## src/rtl/pulse_xfer_arbiter_pkg.sv

```systemverilog
// pulse_xfer_arbiter_pkg
// Shared definitions for the pulse-crossing arbiter slice: FSM state
// encoding, default sizing parameters and the fixed xfer_id width.
package pulse_xfer_arbiter_pkg;

  localparam int N_REQ_DEF   = 4;
  localparam int TIMEOUT_DEF = 15;
  localparam int ID_W        = 2;

  typedef enum logic [1:0] {
    ST_IDLE      = 2'd0,
    ST_ISSUE     = 2'd1,
    ST_WAIT_BUSY = 2'd2,
    ST_WAIT_DONE = 2'd3
  } state_e;

endpackage

```

## src/rtl/pulse_xfer_arbiter_rr_select.sv

```systemverilog
// rr_select
// Combinational round-robin pick over the pending vector.
// Ports:
//   pending : request bits waiting for service
//   rr_ptr  : index searched first
//   valid   : at least one pending bit is set
//   index   : first pending index in order rr_ptr, rr_ptr+1, ... mod N_REQ
module rr_select
  import pulse_xfer_arbiter_pkg::*;
#(
  parameter int N_REQ = N_REQ_DEF,
  parameter int IDX_W = (N_REQ > 1) ? $clog2(N_REQ) : 1
) (
  input  logic [N_REQ-1:0] pending,
  input  logic [IDX_W-1:0] rr_ptr,
  output logic             valid,
  output logic [IDX_W-1:0] index
);

  // Scan from the farthest offset back toward rr_ptr so the nearest hit wins.
  always_comb begin
    int cand;
    valid = 1'b0;
    index = '0;
    cand  = 0;
    for (int k = N_REQ - 1; k >= 0; k--) begin
      cand = (int'(rr_ptr) + k) % N_REQ;
      if (pending[IDX_W'(cand)]) begin
        valid = 1'b1;
        index = IDX_W'(cand);
      end else begin
        valid = valid;
        index = index;
      end
    end
  end

endmodule

```

## src/rtl/pulse_xfer_arbiter.sv

```systemverilog
// pulse_xfer_arbiter
// Shares one pulse-crossing channel between N_REQ requesters. Requests are
// collected into pending bits, served round-robin one at a time: issue a
// pulse, wait for the channel busy flag to rise (bounded by TIMEOUT), then
// wait for it to fall and report completion to the served requester.
// Ports:
//   clk, rst_n  : clock, synchronous active-low reset
//   req_pulse   : one-cycle request per requester
//   clr_err     : clears sticky overflow/timeout
//   xfer_busy   : channel in-flight flag
//   xfer_pulse  : one-cycle pulse into the channel
//   xfer_id     : requester being served
//   grant_done  : one-cycle completion per requester
//   pending     : queued request bits
//   overflow    : sticky, request hit an already pending bit
//   timeout     : sticky, busy never rose after a pulse
module pulse_xfer_arbiter
  import pulse_xfer_arbiter_pkg::*;
#(
  parameter int N_REQ   = N_REQ_DEF,
  parameter int TIMEOUT = TIMEOUT_DEF
) (
  input  logic             clk,
  input  logic             rst_n,
  input  logic [N_REQ-1:0] req_pulse,
  input  logic             clr_err,
  input  logic             xfer_busy,
  output logic             xfer_pulse,
  output logic [ID_W-1:0]  xfer_id,
  output logic [N_REQ-1:0] grant_done,
  output logic [N_REQ-1:0] pending,
  output logic [N_REQ-1:0] overflow,
  output logic             timeout
);

  localparam int IDX_W = (N_REQ > 1) ? $clog2(N_REQ) : 1;
  localparam int CNT_W = $clog2(TIMEOUT + 1);

  state_e             state_r, state_s;
  logic [IDX_W-1:0]   rr_ptr_r, rr_ptr_s;
  logic [N_REQ-1:0]   pending_r, pending_s;
  logic [N_REQ-1:0]   overflow_r, overflow_s;
  logic               timeout_r, timeout_s;
  logic [CNT_W-1:0]   cnt_r, cnt_s;
  logic [ID_W-1:0]    xfer_id_r, xfer_id_s;
  logic               xfer_pulse_r, xfer_pulse_s;
  logic [N_REQ-1:0]   grant_done_r, grant_done_s;
  logic [N_REQ-1:0]   clr_mask_s;
  logic               tmo_set_s;
  logic               sel_valid_s;
  logic [IDX_W-1:0]   sel_idx_s;

  rr_select #(
    .N_REQ (N_REQ),
    .IDX_W (IDX_W)
  ) u_rr_select (
    .pending (pending_r),
    .rr_ptr  (rr_ptr_r),
    .valid   (sel_valid_s),
    .index   (sel_idx_s)
  );

  // Next-state and next-value logic for the FSM and its datapath.
  always_comb begin
    state_s      = state_r;
    rr_ptr_s     = rr_ptr_r;
    xfer_id_s    = xfer_id_r;
    cnt_s        = cnt_r;
    clr_mask_s   = '0;
    tmo_set_s    = 1'b0;
    grant_done_s = '0;
    xfer_pulse_s = 1'b0;
    case (state_r)
      ST_IDLE: begin
        if (sel_valid_s) begin
          clr_mask_s = N_REQ'(1'b1) << sel_idx_s;
          xfer_id_s  = ID_W'(sel_idx_s);
          rr_ptr_s   = (sel_idx_s == IDX_W'(N_REQ - 1)) ? '0 : sel_idx_s + IDX_W'(1);
          state_s    = ST_ISSUE;
        end else begin
          state_s = ST_IDLE;
        end
      end
      ST_ISSUE: begin
        // The pulse is registered, so it is seen during the first WAIT_BUSY cycle.
        xfer_pulse_s = 1'b1;
        cnt_s        = '0;
        state_s      = ST_WAIT_BUSY;
      end
      ST_WAIT_BUSY: begin
        if (xfer_busy) begin
          state_s = ST_WAIT_DONE;
        end else if (cnt_r >= CNT_W'(TIMEOUT - 1)) begin
          // Count reaches TIMEOUT on this edge and is held there.
          cnt_s     = CNT_W'(TIMEOUT);
          tmo_set_s = 1'b1;
          state_s   = ST_IDLE;
        end else begin
          cnt_s = cnt_r + CNT_W'(1);
        end
      end
      ST_WAIT_DONE: begin
        if (!xfer_busy) begin
          grant_done_s = N_REQ'(1'b1) << xfer_id_r;
          state_s      = ST_IDLE;
        end else begin
          state_s = ST_WAIT_DONE;
        end
      end
      default: begin
        state_s = ST_IDLE;
      end
    endcase

    // A new request on the bit being selected survives the clear.
    pending_s  = (pending_r & ~clr_mask_s) | req_pulse;
    overflow_s = (req_pulse & pending_r & ~clr_mask_s) | (clr_err ? '0 : overflow_r);
    timeout_s  = tmo_set_s | (clr_err ? 1'b0 : timeout_r);
  end

  // State and output registers with synchronous active-low reset.
  always_ff @(posedge clk) begin
    if (!rst_n) begin
      state_r      <= ST_IDLE;
      rr_ptr_r     <= '0;
      pending_r    <= '0;
      overflow_r   <= '0;
      timeout_r    <= 1'b0;
      cnt_r        <= '0;
      xfer_id_r    <= '0;
      xfer_pulse_r <= 1'b0;
      grant_done_r <= '0;
    end else begin
      state_r      <= state_s;
      rr_ptr_r     <= rr_ptr_s;
      pending_r    <= pending_s;
      overflow_r   <= overflow_s;
      timeout_r    <= timeout_s;
      cnt_r        <= cnt_s;
      xfer_id_r    <= xfer_id_s;
      xfer_pulse_r <= xfer_pulse_s;
      grant_done_r <= grant_done_s;
    end
  end

  assign xfer_pulse = xfer_pulse_r;
  assign xfer_id    = xfer_id_r;
  assign grant_done = grant_done_r;
  assign pending    = pending_r;
  assign overflow   = overflow_r;
  assign timeout    = timeout_r;

endmodule

```

## config.mk

```make
export PLATFORM = ihp-sg13g2
export DESIGN_NAME = pulse_xfer_arbiter
export DESIGN_NICKNAME = d
export VERILOG_FILES = /design/src/rtl/pulse_xfer_arbiter_pkg.sv /design/src/rtl/pulse_xfer_arbiter_rr_select.sv /design/src/rtl/pulse_xfer_arbiter.sv
export SDC_FILE = /design/constraint.sdc
export NUM_CORES = 1
export LEC_CHECK = 0
export ABC_AREA = 1
export BUFFER_PORTS_ARGS = -buffer_cell sg13g2_buf_2
export CAP_MARGIN = 5
export CORE_ASPECT_RATIO = 1.1
export CORE_MARGIN = 17
export CORE_UTILIZATION = 50
export DETAILED_ROUTE_END_ITERATION = 6
export HOLD_SLACK_MARGIN = 0.05
export PLACE_DENSITY = 0.76
export RECOVER_POWER = 25
export SKIP_LAST_GASP = 1
export SYNTH_ARGS = -nofsm -noshare
export SYNTH_HDL_FRONTEND = slang
export SYNTH_SLANG_ARGS = --single-unit
```

## constraint.sdc

```tcl
create_clock -name clk -period 1.1 [get_ports clk]
set_input_delay 0.22 -clock clk [delete_from_list [all_inputs] [get_ports clk]]
set_output_delay 0.22 -clock clk [all_outputs]
set_load 0.05 [all_outputs]
```

## ihp-sg13g2_excerpts/config.mk

```make
# From ihp-sg13g2/config.mk (excerpt)
# A value set with ?= is a default, which the design's own settings replace.
export DONT_USE_CELLS += \
sg13g2_lgcp_1 \
sg13g2_sighold \
sg13g2_slgcp_1 \
sg13g2_dfrbp_2
export CORE_MARGIN ?= 17.5
export PLACE_DENSITY ?= 0.65
export MIN_ROUTING_LAYER    ?= Metal2
export MAX_ROUTING_LAYER    ?= Metal5
```

## ihp-sg13g2_excerpts/tech.lef

```lef
# From ihp-sg13g2/lef/sg13g2_tech.lef (excerpt)
LAYER Metal1
  TYPE ROUTING ;
  DIRECTION HORIZONTAL ;
  PITCH 0.42 ;
  WIDTH 0.16 ;
END Metal1
LAYER Metal2
  TYPE ROUTING ;
  DIRECTION VERTICAL ;
  PITCH 0.48 ;
  WIDTH 0.20 ;
END Metal2
LAYER Metal3
  TYPE ROUTING ;
  DIRECTION HORIZONTAL ;
  PITCH 0.42 ;
  WIDTH 0.20 ;
END Metal3
LAYER Metal4
  TYPE ROUTING ;
  DIRECTION VERTICAL ;
  PITCH 0.48 ;
  WIDTH 0.20 ;
END Metal4
LAYER Metal5
  TYPE ROUTING ;
  DIRECTION HORIZONTAL ;
  PITCH 0.42 ;
  WIDTH 0.20 ;
END Metal5
# From ihp-sg13g2/lef/sg13g2_stdcell.lef (excerpt)
SITE CoreSite
  CLASS CORE ;
  SIZE 0.48 BY 3.78 ;
END CoreSite
```

## ihp-sg13g2_excerpts/setRC.tcl

```tcl
# From ihp-sg13g2/setRC.tcl (excerpt)
# Resistance in kohm and capacitance in pF, per um of wire. Final timing uses extracted values instead.
set_layer_rc -layer Metal2 -resistance 2.53519E-03 -capacitance 1.69121E-04
set_layer_rc -layer Metal3 -resistance 1.54329E-03 -capacitance 1.82832E-04
set_layer_rc -layer Metal4 -resistance 6.31424E-04 -capacitance 1.66454E-04
set_layer_rc -layer Metal5 -resistance 6.84051E-04 -capacitance 8.57431E-05
set_wire_rc -signal -resistance 2.07259E-03 -capacitance 1.73072E-04
set_wire_rc -clock -resistance 2.48603E-03 -capacitance 1.44812E-04
```

## ihp-sg13g2_excerpts/cells.lib

```liberty
/* An excerpt, not the whole library; the values are those that the flow read. It holds, for a
   selection of cell families, the type with the most total area after synthesis of run 1. It also
   covers part of the worst setup path after layout of run 1. Some of that path's arcs have their
   delay table, in full. Further tables are examples, with their first few index points only. Other
   cells, attributes and tables are omitted. */
/* ihp-sg13g2/lib/sg13g2_stdcell_typ_1p20V_25C.lib */
library (sg13g2_stdcell_typ_1p20V_25C) {
  delay_model : table_lookup;
  capacitive_load_unit (1,pf);
  leakage_power_unit : "1pW";
  time_unit : "1ns";
  voltage_unit : "1V";
  nom_temperature : 25;
  nom_voltage : 1.2;
  operating_conditions (sg13g2_stdcell_typ_1p20V_25C) {
    process : 1;
    temperature : 25;
    voltage : 1.2;
  }
  power_lut_template (POWER_7x7ds1) {
    variable_1 : input_transition_time;
    variable_2 : total_output_net_capacitance;
  }
  lu_table_template (TIMING_DELAY_7x7ds1) {
    variable_1 : input_net_transition;
    variable_2 : total_output_net_capacitance;
  }
  power_lut_template (passive_POWER_7x1ds1) {
    variable_1 : input_transition_time;
  }
  cell (sg13g2_a21oi_1) {
    area : 9.072;
    cell_leakage_power : 114.477;
    pin (Y) {
      direction : "output";
      function : "!((A1*A2)+B1)";
    }
    pin (A1) {
      direction : "input";
      capacitance : 0.00301392;
    }
    pin (A2) {
      direction : "input";
      capacitance : 0.00304949;
    }
    pin (B1) {
      direction : "input";
      capacitance : 0.00287829;
    }
  }
  cell (sg13g2_dfrbpq_1) {
    area : 48.9888;
    cell_leakage_power : 510.516;
    pin (Q) {
      direction : "output";
      function : "IQ";
    }
    pin (CLK) {
      direction : "input";
      capacitance : 0.00276968;
      internal_power () {
        rise_power (passive_POWER_7x1ds1) {
          index_1 ("0.0186, 0.0966, 0.174");
          values ( \
            "0.0110468, 0.0106605, 0.0106869" \
          );
        }
      }
    }
    pin (D) {
      direction : "input";
      capacitance : 0.00141962;
    }
    pin (RESET_B) {
      direction : "input";
      capacitance : 0.00508666;
    }
    ff (IQ,IQN) {
      clear : "RESET_B'";
      clocked_on : "CLK";
      next_state : "D";
    }
  }
  cell (sg13g2_nand2_1) {
    area : 7.2576;
    cell_leakage_power : 81.2456;
    pin (Y) {
      direction : "output";
      function : "!(A*B)";
      timing () {
        related_pin : "A";
        timing_sense : negative_unate;
        timing_type : combinational;
        cell_fall (TIMING_DELAY_7x7ds1) {
          index_1 ("0.0186, 0.0966, 0.174, 0.3294, 0.6408, 1.263, 2.5074");
          index_2 ("0.001, 0.0234, 0.039, 0.0648, 0.108, 0.18, 0.3");
          values ( \
            "0.0301493, 0.124142, 0.187883, 0.29313, 0.469409, 0.762919, 1.25192", \
            "0.0529312, 0.165599, 0.230177, 0.335584, 0.511926, 0.805905, 1.2946", \
            "0.0657727, 0.201198, 0.27019, 0.377409, 0.55381, 0.84744, 1.33675", \
            "0.083334, 0.257155, 0.338092, 0.455491, 0.636576, 0.930417, 1.41947", \
            "0.108238, 0.339725, 0.442995, 0.58445, 0.789091, 1.09727, 1.58804", \
            "0.142924, 0.458353, 0.594399, 0.778627, 1.03151, 1.38982, 1.91688", \
            "0.191579, 0.617376, 0.80621, 1.05328, 1.38733, 1.84044, 2.47157" \
          );
        }
      }
      internal_power () {
        related_pin : "B";
        rise_power (POWER_7x7ds1) {
          index_1 ("0.0186, 0.0966");
          index_2 ("0.001, 0.0234");
          values ( \
            "0.00191815, 0.00206323", \
            "0.00176814, 0.00192937" \
          );
        }
      }
    }
    pin (A) {
      direction : "input";
      capacitance : 0.00288593;
    }
    pin (B) {
      direction : "input";
      capacitance : 0.00297812;
    }
  }
  cell (sg13g2_nor2_1) {
    area : 7.2576;
    pin (Y) {
      direction : "output";
      function : "!(A+B)";
      timing () {
        related_pin : "B";
        timing_sense : negative_unate;
        timing_type : combinational;
        cell_rise (TIMING_DELAY_7x7ds1) {
          index_1 ("0.0186, 0.0966, 0.174, 0.3294, 0.6408, 1.263, 2.5074");
          index_2 ("0.001, 0.0234, 0.039, 0.0648, 0.108, 0.18, 0.3");
          values ( \
            "0.0354437, 0.167884, 0.257977, 0.406183, 0.654438, 1.06774, 1.75696", \
            "0.0583183, 0.203188, 0.293381, 0.442158, 0.690831, 1.10461, 1.79402", \
            "0.0706742, 0.236449, 0.327929, 0.476635, 0.725244, 1.14, 1.82824", \
            "0.0875366, 0.294866, 0.395804, 0.54924, 0.798443, 1.21217, 1.90141", \
            "0.110238, 0.382659, 0.507416, 0.682432, 0.944948, 1.36212, 2.05097", \
            "0.139966, 0.503209, 0.664244, 0.885028, 1.19355, 1.64636, 2.34522", \
            "0.178398, 0.659607, 0.878351, 1.16965, 1.5666, 2.11326, 2.89652" \
          );
        }
      }
    }
    pin (A) {
      direction : "input";
      capacitance : 0.00304068;
    }
    pin (B) {
      direction : "input";
      capacitance : 0.00291906;
    }
  }
}
```

# After elaboration in Yosys (flattened, before gate mapping)
# Index checks and enable logic that the tools add are counted.
# word_totals
out_inout_bits	16
inputBits	8
regBits	24
word_cells	78
# classes
addsub	5
eq_ne	6
shift	2
magnitude_cmp	5
muxes	37
n_bitwise	9
reduce_logical	5
# op_table
op	count
2-to-1 mux 4 bit	5
2-to-1 mux 1 bit	18
less-than comparator 2 x 4 -> 1 bit (second input constant)	4
2-to-1 mux 2 bit	8
AND 4 bit	3
binary-select mux 1 bit (select 2 bit)	4
OR 4 bit	2
one-hot mux 2 bit (4 select lines)	1
one-hot mux 4 bit (2 select lines)	1
left shift 1 x 2 -> 4 bit (first input constant)	2
equality test 2 bit (second input constant)	3
adder 2 x 1 -> 2 bit (second input constant)	2
adder 2 bit (second input constant)	2
adder 4 x 1 -> 4 bit (second input constant)	1
greater-or-equal comparator 4 bit (second input constant)	1
NOT 4 bit	1
AND reduction 2 bit	2
inequality test 3 bit (second input constant)	1
OR reduction 3 bit	1
equality test 2 x 1 -> 1 bit (second input constant)	1
logical NOT 2 bit	1
inequality test 2 bit (second input constant)	1
NOT 1 bit	2
nonzero test 2 bit	1
OR 1 bit	1

# Logic depth before layout (Yosys ltp)
# Gate-level depths: netlist of run 1.
# depth
word_depth	14
depth_mapped	13
ltp_nobuf	13

# By module
# From an unflattened synthesis of run 1, not the netlist that was laid out.
# hier_totals
hier_cells	157
hier_area_um2	2360.5
# modules_own_cells
module	area_each_um2	n_inst	cells_per_inst	seq_area_each_um2
pulse_xfer_arbiter	1959.6	1	119	1175.7
rr_select	401.0	1	38	0.0

# Least setup slack after synthesis of run 1
# No wires, ideal clock.
# synth_path
kind	register -> register
from	reg pending_r[2] (netlist: pending[2])
to	reg overflow_r[0] (netlist: overflow[0])
period_less_slack_ns	1.189
t_arrival_ns	1.063
path_stages_with_launch	12
required_ns	0.974
setup_ns	0.126
path_slack_ns	-0.089
n_path_buf	0
cell_sequence	dfrbpq_1 nand2_1 nand2_1 nand2_2 nand2_2 nand2_2 nand3_1 nand2_2 nor2_2 nand2_2 nand3_1 a21oi_2
# synth_between
elab_chain_len	13
word_cells_on_any_way	26
classes_between	shift (1); mux (22); bitwise (3)
# synth_lines
element	line_no	text
from (decl)	pulse_xfer_arbiter.sv:41	logic [N_REQ-1:0] pending_r, pending_s;
from (signal assigned)	pulse_xfer_arbiter.sv:136	pending_r <= pending_s;
binary-select mux 1 bit (select 2 bit)	pulse_xfer_arbiter_rr_select.sv:28	if (pending[IDX_W'(cand)]) begin
2-to-1 mux 1 bit (implied by the code) (2 in series)	pulse_xfer_arbiter_rr_select.sv:28	
2-to-1 mux 2 bit (4 in series)	pulse_xfer_arbiter_rr_select.sv:28	
left shift 1 x 2 -> 4 bit	pulse_xfer_arbiter.sv:76	clr_mask_s = N_REQ'(1'b1) << sel_idx_s;
2-to-1 mux 4 bit *	pulse_xfer_arbiter.sv:75	if (sel_valid_s) begin
2-to-1 mux 4 bit *	pulse_xfer_arbiter.sv:73	case (state_r)
NOT 4 bit *	pulse_xfer_arbiter.sv:117	overflow_s = (req_pulse & pending_r & ~clr_mask_s) | (clr_err ? '0 : overflow_r);
AND 4 bit *	pulse_xfer_arbiter.sv:117	
OR 4 bit *	pulse_xfer_arbiter.sv:117	
to (signal assigned)	pulse_xfer_arbiter.sv:137	overflow_r <= overflow_s;
to (decl)	pulse_xfer_arbiter.sv:42	logic [N_REQ-1:0] overflow_r, overflow_s;
# Every way passes the cells marked *; elsewhere a longest branch is shown, timed or not. The select of a mux whose other input is x is not followed.
# A chain may end at the register's enable or synchronous reset.

# Worst setup path after layout of run 1
# layout_path
from	reg rr_ptr_r[0]
to	reg overflow_r[0] (netlist: overflow[0])
# layout_between
elab_chain_len	14
word_cells_on_any_way	29
classes_between	add/sub (3); shift (1); mux (22); bitwise (3)
# layout_lines
element	line_no	text
from (decl)	pulse_xfer_arbiter.sv:40	logic [IDX_W-1:0] rr_ptr_r, rr_ptr_s;
from (signal assigned)	pulse_xfer_arbiter.sv:135	rr_ptr_r <= rr_ptr_s;
adder 2 bit	pulse_xfer_arbiter_rr_select.sv:27	cand = (int'(rr_ptr) + k) % N_REQ;
binary-select mux 1 bit (select 2 bit)	pulse_xfer_arbiter_rr_select.sv:28	
2-to-1 mux 1 bit (implied by the code) (2 in series)	pulse_xfer_arbiter_rr_select.sv:28	
2-to-1 mux 2 bit (4 in series)	pulse_xfer_arbiter_rr_select.sv:28	
left shift 1 x 2 -> 4 bit	pulse_xfer_arbiter.sv:76	
2-to-1 mux 4 bit *	pulse_xfer_arbiter.sv:75	
2-to-1 mux 4 bit *	pulse_xfer_arbiter.sv:73	
NOT 4 bit *	pulse_xfer_arbiter.sv:117	
AND 4 bit *	pulse_xfer_arbiter.sv:117	
OR 4 bit *	pulse_xfer_arbiter.sv:117	
# Marks and branches as above.

# The excerpt's cells in the synthesized netlist of run 1
# synth_cell_usage
cell	count	area_um2
dfrbpq_1	24	1175.7
nand2_1	25	181.4
a21oi_1	17	154.2
nor2_1	21	152.4
types not in the excerpt (19)	73	702.1
all cells	160	2365.9

# Slew, load and delay along the final worst setup path of run 1
# Loads are pin plus wire capacitance. Wire resistance can move a delay away from a plain table lookup.
# layout_path_start
kind	register -> register
launch_clock_arrival_ns	0.2038
# layout_path_arcs
cell	arc	edge_in_out	input_wire_delay_ns	input_transition_ns	fanout	load_cap_pF	cell_delay_ns
dfrbpq_2	CLK -> Q	rise -> rise	0.0000	0.0680	6	0.0234	0.2262
buf_2	A -> X	rise -> rise	0.0002	0.0592	1	0.0120	0.0925
nand2_2	A -> Y	rise -> fall	0.0003	0.0365	2	0.0135	0.0614
inv_1	A -> Y	fall -> rise	0.0001	0.0539	1	0.0068	0.0485
nor2_1	B -> Y	rise -> fall	0.0001	0.0406	1	0.0047	0.0377
nor2_1	B -> Y	fall -> rise	0.0000	0.0302	1	0.0049	0.0622
nand2_1	A -> Y	rise -> fall	0.0000	0.0650	1	0.0034	0.0550
nand2_1	A -> Y	fall -> rise	0.0000	0.0395	1	0.0062	0.0445
nand2_2	A -> Y	rise -> fall	0.0000	0.0398	2	0.0112	0.0572
nand2_1	A -> Y	fall -> rise	0.0001	0.0472	1	0.0042	0.0406
nand2b_1	B -> Y	rise -> fall	0.0000	0.0340	2	0.0143	0.0999
buf_4	A -> X	fall -> fall	0.0002	0.0936	2	0.0109	0.1054
nand2_2	B -> Y	fall -> rise	0.0001	0.0258	2	0.0137	0.0456
nand3_1	A -> Y	rise -> fall	0.0001	0.0407	1	0.0078	0.0936
a21oi_2	A1 -> Y	fall -> rise	0.0001	0.0889	1	0.0029	0.0707
# layout_path_end
t_arrival_ns	1.3462
required_ns	1.1873
path_slack_ns	-0.1588

==> results of run 1 <==
-- worst max-delay path by stage --
stage	cells after the start	start	end	slack, ns
2_1_floorplan	11	rr_ptr_r[0]$_SDFFE_PN0P_	overflow[0]$_SDFF_PN0_	0.02
3_3_place_gp	10	rr_ptr_r[0]$_SDFFE_PN0P_	overflow[1]$_SDFF_PN0_	-0.08
3_5_place_dp	10	rr_ptr_r[0]$_SDFFE_PN0P_	overflow[1]$_SDFF_PN0_	-0.14
4_1_cts	12	rr_ptr_r[0]$_SDFFE_PN0P_	overflow[0]$_SDFF_PN0_	-0.1
5_1_grt	10	rr_ptr_r[0]$_SDFFE_PN0P_	overflow[1]$_SDFF_PN0_	-0.27
6_report	14	rr_ptr_r[0]$_SDFFE_PN0P_	overflow[0]$_SDFF_PN0_	-0.16
-- timing repair --
item	CTS	global route
pin swaps	4	10
hold buffers	0	0
resized for setup	7	9
cloned	0	0
setup buffers	4	6
endpoints found under the setup margin	12	15
-- cells by family (layout without fill, tap and decap cells) --
kind of cell,after synthesis,after routing,synth area share
other cells,1,24,0.00307
flops,24,24,0.497
buf+inv,23,83,0.0706
compound gates,30,30,0.127
simple gates,79,79,0.284
xor+xnor,3,3,0.0184
-- registers in the layout, indices dropped and copies added (netlist names) --
register and cells:
timeout 1, grant_done 4, overflow 4, pending 4
xfer_pulse 1, xfer_id 2, cnt_r 4, state_r 2
rr_ptr_r 2
-- routing by layer --
layer   global-route usage  wire (µm)  vias up  part of all wire
Metal1                   -          -      671                 -
Metal2               0.180       2520      564              0.55
Metal3              0.0845       1770       54              0.39
Metal4                   0        256        0             0.056
Metal5                   0          0        -                 0
-- critical path: cells and delay by family, from the launching register on --
kind                   cells  cell delay, ns
AOI/OAI and AO/OA          1            0.07
buffers and inverters      3            0.25
and+or+nand+nor           10            0.59
DFF                        1            0.23
-- cell usage in the layout, fill, tap and decap left out, types with 2 or more instances in the layout --
cell | netlist | layout
a21oi_1 | 17 | 16
a21oi_2 | 4 | 5
buf_1 | 1 | 34
buf_2 | 0 | 27
dfrbpq_1 | 24 | 18
dfrbpq_2 | 0 | 6
inv_1 | 21 | 20
nand2_1 | 25 | 22
nand2_2 | 8 | 11
nand2b_1 | 3 | 3
nand3_1 | 10 | 10
nor2_1 | 21 | 16
nor2_2 | 4 | 9
nor3_1 | 3 | 2
nor3_2 | 2 | 3
o21ai_1 | 7 | 7
tiehi | 1 | 24
xnor2_1 | 2 | 2
-- through the flow --
step                      setup TNS, ns  instances
after floorplan                       0        183
after global placement           -0.210        226
after detailed placement         -0.868        226
after CTS                        -0.710        238
after global routing              -2.74        243
final                             -1.40        243
-- where the power goes --
group / internal (W) / total, W / switching, W
Combinational: 0.000604 / 0.00154 / 0.000939
Sequential: 0.00138 / 0.00148 / 0.000100
Clock: 0.000121 / 0.000305 / 0.000184
-- final cells by class --
class                      instances  area (µm²)  area share
multi-input combinational        112        1060       0.348
inverter                          21         116      0.0382
sequential                        24        1190       0.390
clock buffer                       8        67.1      0.0221
timing repair buffer              54         439       0.144
tie                               24         174      0.0573
==> key figures, run 1 <==
Global route
  – Vias in the first global route: 1,253
  – First-pass GRT wire length: 7.23 mm
  – Global Route Usage Sum: 0.0632
  – Largest net degree at the start of global routing: 9
  – Initial antenna violation count: 0
  – Overflow after GRT: 0

Die
  – Chip Height: 106 µm
  – # IOs: 24
  – Well Taps: 0
  – Chip width: 99.6 µm
  – Die area: 10,600 µm²
  – FP Rows: 18
  – Core Area: 4440 µm²
  – Initial core utilization: 0.533

Synthesis
  – Post-synth top area share: 0.497
  – Ranking of synthesized cells by area: dfrbpq_1 (50%), nand2_1 (7.7%), a21oi_1 (6.5%)
  – Synth top cells by count: nand2_1 (25), dfrbpq_1 (24), inv_1 (21), nor2_1 (21), a21oi_1 (17)
  – Netlist Area Pre-Place: 2370 µm²
  – Synthesis-stage register bit count: 24
  – Seq/Total Area, Yosys: 0.497
  – Count leader, synth: nand2_1
  – Synth warnings: 1
  – Post-synth top flop: dfrbpq_1
  – Library cells used by synthesis: 23
  – Post-synth top area cell: dfrbpq_1
  – Synthesized area per cell: 14.8 µm²
  – Syn Inst Count: 160

Critical path
  – CP Capture Type: register
  – FF-to-FF End: overflow[0]$_SDFF_PN0_
  – Cells along the critical path: buf_2 -> nand2_2 -> inv_1 -> nor2_1 -> nor2_1 -> nand2_1 -> nand2_1 -> nand2_2 -> nand2_1 -> nand2b_1 -> buf_4 -> nand2_2 -> nand3_1 -> a21oi_2
  – Crit path kind: register to register
  – Worst-path cell with the longest stage delay: dfrbpq_2
  – R2R Setup Slk: -0.16 ns
  – Worst-case reg-to-reg path depth: 14
  – Worst reg2reg startpoint: rr_ptr_r[0]$_SDFFE_PN0P_
  – Crit-path max FO: 6
  – Critical path data arrival time: 1.35 ns
  – Type of origin of the critical path: register
  – Worst path max stage delay: 0.23 ns
  – Worst EP required: 1.19 ns

Final layout
  – Nets@finish: 250
  – Design area: 3040 µm²
  – Antenna cells: 0
  – Final Core Density: 0.685
  – Filler cells: 244
  – Area growth syn-to-layout: 28.5%
  – Layout cell share with drive strength beyond 1: 0.259

Place
  – Setup WS pre-CTS: -0.141 ns
  – Port Buf Inserts: 23
  – Routability Congestion: 0.494
  – Hpwl dp: 3.49 mm
  – Placed Instance Area: 2860 µm²

STA
  – Slew headroom: 0.910
  – Final Max Slew Viols: 0
  – Max Fclk: 794 MHz
  – Worst-Margin Slew: 0.226 ns
  – Final setup viols: 12
  – Endpoints failing hold: 0
  – Max-fanout violation count: 0
  – Final period util: 1.14
  – WHS: 0.168 ns
  – Final WS setup: -0.159 ns
  – Clock skew: 0.000959 ns
  – Period minus WS final: 1.26 ns
  – RSZ-0062 raised after global routing: true

Clock network
  – CTS clock-pin slew for the worst setup and hold paths: 0.07 ns
  – CTS max path bufs: 2
  – CTS tree: done
  – Worst skew pair latency: 0.20 ns
  – # clock sinks: 24
  – Clock Tree Root: buf_2
  – Num CTS Buffers: 5
  – CTS H-tree lvls: 2

Pwr
  – Power per cell area: 1100 nW/µm²
  – Peak VDD IR: 9990 µV
  – Power after layout: 0.00333 W
  – Leak: 99.2 nW

Route
  – Final ANT Viol Nets: 0
  – Initial drt markers: 101
  – Routed wire length per instance: 18.7 µm
  – Total number of vias: 1,289
  – Via density: 5.30
  – Residual DRC count: 0
  – Routed wire length: 4.55 mm
  – First-pass DRT Iterations: 4

Worst hold path
  – Hold Path Sink: pending[0]$_SDFF_PN0_
  – Hold path depth: 3
  – Worst Hold Class: input pin to register
  – Hold Startpoint: req_pulse[0]

Run
  – MaxCap Viol Count: 0

Outcome
  – Failing checks: negative setup slack
  – Status: finished, violations left
Note: power is estimated with default switching activity, not from simulation.
==> run 2, diff against run 1 <==
REMOVE_ABC_BUFFERS = 1   (was unset)
==> run 2 against run 1 <==
  * The flow still finishes with violations (negative setup slack)
  * Die area is the same
  * Clock skew grew 0.0063 ns
  * Count of clock-buffer cells in the layout shrank 3
  * Routed wire length shrank 4.3%
  * Flip-flop and latch count is the same
  * Fmax grew 1.6%
  * Sequential power is essentially flat
  * Global-route usage shrank 0.16 points
  * Setup slack gained 0.020 ns
  * Register-to-register slack gained 0.02 ns
  * Sequential share of layout area shrank 0.16 points
==> key figures, run 2 (synthesis results as in run 1) <==
Critical path
  – Worst reg2reg startpoint: rr_ptr_r[0]$_SDFFE_PN0P_
  – Worst EP required: 1.18 ns (about the same)
  – R2R Setup Slk: -0.14 ns (+0.02 ns)
  – Critical path data arrival time: 1.31 ns (-0.04 ns)
  – FF-to-FF End: overflow[3]$_SDFF_PN0_
  – CP Capture Type: register
  – Type of origin of the critical path: register
  – Crit path kind: register to register
  – Crit-path max FO: 5 (-1)
  – Worst-case reg-to-reg path depth: 10 (-4)

Outcome
  – Failing checks: negative setup slack
  – Status: finished, violations left

Route
  – Initial drt markers: 82 (-19%)
  – Routed wire length: 4.36 mm (-4.3%)
  – Wl on Metal2: 2.35 mm (-6.9%)
  – Via density: 5.19 (-2.2%)
  – Metal4 wire length: 199 µm (-22%)
  – Residual DRC count: 0 (unchanged)
  – Routed wire length per instance: 18.4 µm (-1.8%)
  – Final ANT Viol Nets: 0 (unchanged)
  – First-pass DRT Iterations: 4 (unchanged)
  – Total number of vias: 1,230 (-4.6%)
  – Metal3 wire len: 1.81 mm (+2.1%)

STA
  – Final Max Slew Viols: 0 (unchanged)
  – WHS: 0.171 ns (+0.00302 ns)
  – Final period util: 1.13 (-0.0183)
  – Max-fanout violation count: 0 (unchanged)
  – Slew headroom: 0.913 (+0.00271)
  – Period minus WS final: 1.24 ns (-0.0201 ns)
  – Final setup viols: 11 (-1)
  – Max Fclk: 807 MHz (+1.6%)
  – Endpoints failing hold: 0 (unchanged)
  – Clock skew: 0.00728 ns (+0.00632 ns)
  – Final WS setup: -0.139 ns (+0.0201 ns)
  – RSZ-0062 raised after global routing: true
  – Worst-Margin Slew: 0.219 ns (-0.00679 ns)

Pwr
  – Power per cell area: 1090 nW/µm² (-0.58%)
  – Clk pwr share: 0.080 (-0.012)
  – Internal power: 0.00210 W (-0.32%)
  – Leak: 103 nW (+4.3%)
  – NetSw: 0.00120 W (-2.0%)
  – Power after layout: 0.00330 W (-0.94%)
  – Peak VDD IR: 8190 µV (-18%)
  – Comb pwr share: 0.474 (+0.011)
  – Sw Ratio: 0.363 (-0.00393)
  – Reg power frac: 0.446 (about the same)

Clock network
  – Clock Tree Root: buf_2
  – Worst skew pair latency: 0.20 ns (about the same)
  – CTS max path bufs: 2 (unchanged)
  – CTS clock-pin slew for the worst setup and hold paths: 0.07 ns (about the same)
  – Hold buffer count at CTS: 0 (unchanged)
  – CTS H-tree lvls: 2 (unchanged)
  – # clock sinks: 24 (unchanged)
  – CTS tree: done
  – Num CTS Buffers: 5 (unchanged)

Final layout
  – Antenna cells: 0 (unchanged)
  – Layout cell share with drive strength beyond 1: 0.253 (-0.00609)
  – Nets@finish: 247 (-1.2%)
  – Most common cell after layout, fill and taps aside: buf_1
  – Filler cells: 223 (-8.6%)
  – Area growth syn-to-layout: 28.1%
  – Most frequent cells in the layout: buf_1 (28), buf_2 (25), nand2_1 (24), tiehi (24), dfrbpq_1 (23)

Die
  – Chip Height: 106 µm (unchanged)
  – Chip width: 99.6 µm (unchanged)
  – Well Taps: 0 (unchanged)
  – Initial core utilization: 0.533 (unchanged)
  – # IOs: 24 (unchanged)
  – FP Rows: 18 (unchanged)
  – Die area: 10,600 µm² (unchanged)
  – Core Area: 4440 µm² (unchanged)

Place
  – Routability Congestion: 0.507 (+2.7%)
  – Hpwl dp: 3.47 mm (-0.43%)
  – Setup WS pre-CTS: -0.161 ns (-0.0204 ns)
  – Port Buf Inserts: 23 (unchanged)

Worst hold path
  – Hold path depth: 3 (unchanged)
  – Hold Path Sink: pending[0]$_SDFF_PN0_
  – Hold Startpoint: req_pulse[0]
  – Worst Hold Class: input pin to register

Global route
  – Largest net degree at the start of global routing: 9 (unchanged)
  – First-pass GRT wire length: 7.09 mm (-1.9%)
  – Global Route Usage Sum: 0.0616 (-0.00162)
  – Overflow after GRT: 0 (unchanged)
  – Vias in the first global route: 1,216 (-3.0%)
  – Initial antenna violation count: 0 (unchanged)

Run
  – MaxCap Viol Count: 0 (unchanged)
run 2: routing by layer:
layer   part of all wire  global-route usage  vias up
Metal3              0.42              0.0848       44
Metal1                 -                   -      663
Metal5                 0                   0        -
Metal4             0.046             0.00882        0
Metal2              0.54               0.163      523
run 2: worst max-delay path by stage:
stage	slack, ns	startpoint	end
after global placement	-0.11	rr_ptr_r[0]$_SDFFE_PN0P_	overflow[0]$_SDFF_PN0_
after floorplan	-0.10	pending[2]$_SDFF_PN0_	overflow[0]$_SDFF_PN0_
after CTS	-0.11	rr_ptr_r[0]$_SDFFE_PN0P_	overflow[2]$_SDFF_PN0_
final	-0.14	rr_ptr_r[0]$_SDFFE_PN0P_	overflow[3]$_SDFF_PN0_
after global routing	-0.25	rr_ptr_r[0]$_SDFFE_PN0P_	overflow[3]$_SDFF_PN0_
after detailed placement	-0.16	rr_ptr_r[0]$_SDFFE_PN0P_	pending[3]$_SDFF_PN0_
run 2: timing repair:
item | CTS | global route
pin swaps | 13 | 0
endpoints found under the hold margin | 0 | 0
setup endpoints to repair | 12 | 13
setup buffers | 6 | 2
cloned | 0 | 0
gates resized for setup | 13 | 7
run 2: worst max-delay path, cell delays in order, from the launching register on:
cell and delay [ns]:
dfrbpq_2 0.22, inv_1 0.10, nor2_2 0.06, nor2_1 0.11
nor2_2 0.07, inv_1 0.07, nand3_1 0.11, nand2_2 0.08
nand3_1 0.15, nand3_1 0.07, a21oi_1 0.07
run 2: power by group through the flow:
stage / clock network [W] / logic (W) / registers (W)
CTS: 0.000273 / 0.00146 / 0.00147
detailed placement: 0 / 0.00132 / 0.00149
global placement: 0 / 0.00128 / 0.00148
global route: 0.000303 / 0.00171 / 0.00148
finish: 0.000263 / 0.00157 / 0.00147
floorplan: 0 / 0.000746 / 0.00162
run 2: final cells by class:
cell class / count / area (µm²) / share of cell area
Sequential cell: 24 / 1180 / 0.389
Inverter: 21 / 116 / 0.0383
Timing Repair Buffer: 51 / 446 / 0.147
Clock buffer: 5 / 45.4 / 0.0150
Tie cell: 24 / 174 / 0.0575
Multi-Input combinational cell: 112 / 1070 / 0.353
run 2: stage by stage:
step            util  std cells  cell area [µm²]  TNS (ns)
2_1_floorplan      -        181             2480    -0.561
3_3_place_gp   0.647        228             2870    -0.651
3_5_place_dp   0.647        228             2870     -1.31
4_1_cts        0.676        237             3000    -0.878
5_1_grt        0.682        237             3030     -2.33
6_report       0.682        237             3030     -1.14
==> run 3, diff against run 2 <==
==> constraint.sdc (replaced) <==
create_clock -name clk -period 1.1 [get_ports clk]
set_input_delay 0.055 -clock clk [delete_from_list [all_inputs] [get_ports clk]]
set_output_delay 0.055 -clock clk [all_outputs]
set_load 0.05 [all_outputs]
==> run 3 against run 2 <==
  * The run still ends with negative setup slack unresolved
  * First-iteration DRC count up 32%
  * Worst hold slack worse by 0.11 ns
  * Critical path depth up 1
  * Clock skew up 0.0015 ns
  * Die area unchanged
==> key figures, run 3 (synthesis results as in run 1) <==
Final layout
  – Layout cell share with drive strength beyond 1: 0.272 (+0.0188)
  – Multi-input logic area: 1090 µm² (+1.5%)
  – Antenna cells: 0 (unchanged)
  – Filler cells: 223 (unchanged)
  – Nets@finish: 249 (+0.81%)
  – Seq. cell area: 1180 µm² (unchanged)
  – Design area: 3100 µm² (+2.3%)
  – Area growth syn-to-layout: 31.1%
  – Most common cell after layout, fill and taps aside: buf_2
  – Most frequent cells in the layout: buf_2 (26), buf_1 (25), tiehi (24)
  – Non-Filler Instances: 239 (+0.84%)

Critical path
  – CP delay by family, top: simple AND/OR/NAND/NOR gates
  – Worst-path cell with the longest stage delay: dfrbpq_2
  – Worst path max stage delay: 0.23 ns (about the same)
  – Crit-path max FO: 4 (-1)
  – Crit path kind: register to register
  – CP Buf/Inv Count: 2 (unchanged)
  – Critical path data arrival time: 1.32 ns (about the same)
  – Worst EP required: 1.18 ns (about the same)
  – CP Capture Type: register
  – Cells along the critical path: buf_8 -> xor2_1 -> nand2_2 -> nand2_2 -> nand2_2 -> buf_1 -> a21oi_1 -> nor2_1 -> nand3_1 -> nand3_1 -> a21oi_1
  – Most used cell, CP: nand2_2
  – Type of origin of the critical path: register

STA
  – Final period util: 1.14 (+0.00940)
  – Slew headroom: 0.911 (-0.00210)
  – Final setup viols: 11 (unchanged)
  – Worst-Margin Slew: 0.224 ns (+0.00526 ns)
  – Final WS setup: -0.149 ns (-0.0103 ns)
  – Period minus WS final: 1.25 ns (+0.0103 ns)
  – Endpoints failing hold: 0 (unchanged)
  – Clock skew: 0.00882 ns (+0.00154 ns)
  – RSZ-0062 raised after global routing: true
  – Max-fanout violation count: 0 (unchanged)
  – Max Fclk: 801 MHz (-0.83%)
  – WHS: 0.0658 ns (-0.105 ns)
  – Final Max Slew Viols: 0 (unchanged)

Clock network
  – CTS tree: done
  – CTS max path bufs: 2 (unchanged)
  – # clock sinks: 24 (unchanged)
  – CTS clock-pin slew for the worst setup and hold paths: 0.07 ns (about the same)
  – Clock Tree Root: buf_2
  – Worst skew pair latency: 0.20 ns (about the same)
  – CTS H-tree lvls: 2 (unchanged)
  – Num CTS Buffers: 5 (unchanged)

Worst hold path
  – Worst Hold Class: input pin to register

Die
  – Well Taps: 0 (unchanged)
  – Die area: 10,600 µm² (unchanged)
  – FP Rows: 18 (unchanged)
  – Core Area: 4440 µm² (unchanged)
  – # IOs: 24 (unchanged)
  – Chip width: 99.6 µm (unchanged)
  – Chip Height: 106 µm (unchanged)
  – Initial core utilization: 0.533 (unchanged)

Run
  – MaxCap Viol Count: 0 (unchanged)

Route
  – Wl on Metal2: 2.48 mm (+5.4%)
  – Total number of vias: 1,272 (+3.4%)
  – Initial drt markers: 108 (+32%)
  – Metal4 wire length: 304 µm (+53%)
  – Routed wire length: 4.68 mm (+7.4%)
  – Via density: 5.32 (+2.5%)
  – Routed wire length per instance: 19.6 µm (+6.5%)
  – First-pass DRT Iterations: 4 (unchanged)
  – Metal3 wire len: 1.90 mm (+5.0%)
  – Residual DRC count: 0 (unchanged)
  – Final ANT Viol Nets: 0 (unchanged)

Place
  – DP Cell Count: 227 (-0.44%)
  – Hpwl dp: 3.60 mm (+3.8%)
  – Routability Congestion: 0.493 (-2.9%)
  – Setup WS pre-CTS: -0.155 ns (+0.00603 ns)
  – Placed Instance Area: 2880 µm² (+0.25%)
  – Port Buf Inserts: 23 (unchanged)

Pwr
  – Power per cell area: 1070 nW/µm² (-2.0%)
  – Leak: 99.1 nW (-4.2%)
  – Peak VDD IR: 10,800 µV (+32%)
  – Power after layout: 0.00331 W (+0.32%)

Global route
  – Largest net degree at the start of global routing: 9 (unchanged)
  – Overflow after GRT: 0 (unchanged)
  – First-pass GRT wire length: 7.48 mm (+5.5%)
  – Vias in the first global route: 1,218 (+0.16%)
  – Initial antenna violation count: 0 (unchanged)
  – Global Route Usage Sum: 0.0654 (+0.00385)

Outcome
  – Failing checks: negative setup slack
  – Status: finished, violations left
==> run 3: cell types whose count changed in the layout (fill, tap and decap cells not counted) <==
cell	change
a21oi_1	+1
a21oi_2	-1
buf_1	-3
buf_2	+1
buf_4	-1
dlygate4sd3_1	+5
nand2_1	-5
nand2_2	+5
nor2_1	-1
nor2_2	+1
==> run 3: final timing paths <==
check | startpoint | depth (start not counted) | end | slack [ns]
worst min register to register | overflow[2]$_SDFF_PN0_ | 2 | overflow[2]$_SDFF_PN0_ | 0.32
worst min-delay path | xfer_busy | 3 | state_r[0]$_SDFFE_PN0P_ | 0.07
worst max-delay path | rr_ptr_r[0]$_SDFFE_PN0P_ | 11 | overflow[2]$_SDFF_PN0_ | -0.15
worst max register to register | rr_ptr_r[0]$_SDFFE_PN0P_ | 11 | overflow[2]$_SDFF_PN0_ | -0.15
==> run 3: worst register-to-register path: stages (launching register included) <==
cell,delay [ns]
dfrbpq_2,0.23
buf_8,0.09
xor2_1,0.14
nand2_2,0.09
nand2_2,0.05
nand2_2,0.07
buf_1,0.08
a21oi_1,0.08
nor2_1,0.05
nand3_1,0.06
nand3_1,0.11
a21oi_1,0.08
==> run 3: power breakdown <==
group | total (W) | internal [W] | switching, W
logic | 0.00157 | 0.000628 | 0.000946
clock network | 0.000265 | 0.0000911 | 0.000174
registers | 0.00147 | 0.00138 | 0.0000966
total | 0.00331 | 0.00210 | 0.00122
==> run 3: layer usage <==
layer | vias to the layer above | part of all wire | GRT usage
Metal5 | - | 0 | 0
Metal4 | 0 | 0.065 | 0
Metal3 | 57 | 0.41 | 0.0895
Metal2 | 545 | 0.53 | 0.183
Metal1 | 670 | - | -
==> run 3: through the flow <==
stage	setup TNS, ns	util
6_report	-1.09	0.698
5_1_grt	-2.48	0.698
4_1_cts	-0.950	0.688
3_5_place_dp	-1.40	0.648
3_3_place_gp	-0.491	0.648
2_1_floorplan	-0.561	-
==> run 3: layout make-up <==
type / count / share of cell area
clock buffers: 5 / 0.0146
inverters: 21 / 0.0374
multi-input cells: 112 / 0.350
flip-flops and latches: 24 / 0.380
tie cells: 24 / 0.0562
repair buffers: 53 / 0.161
==> run 3: repair_timing <==
action / CTS / global route
endpoints found under the hold margin: 9 / 0
hold buffers: 5 / 0
setup endpoints to repair: 12 / 13
gates cloned: 0 / 0
pin swaps: 8 / 5
setup buffers: 3 / 3
gates resized for setup: 11 / 15
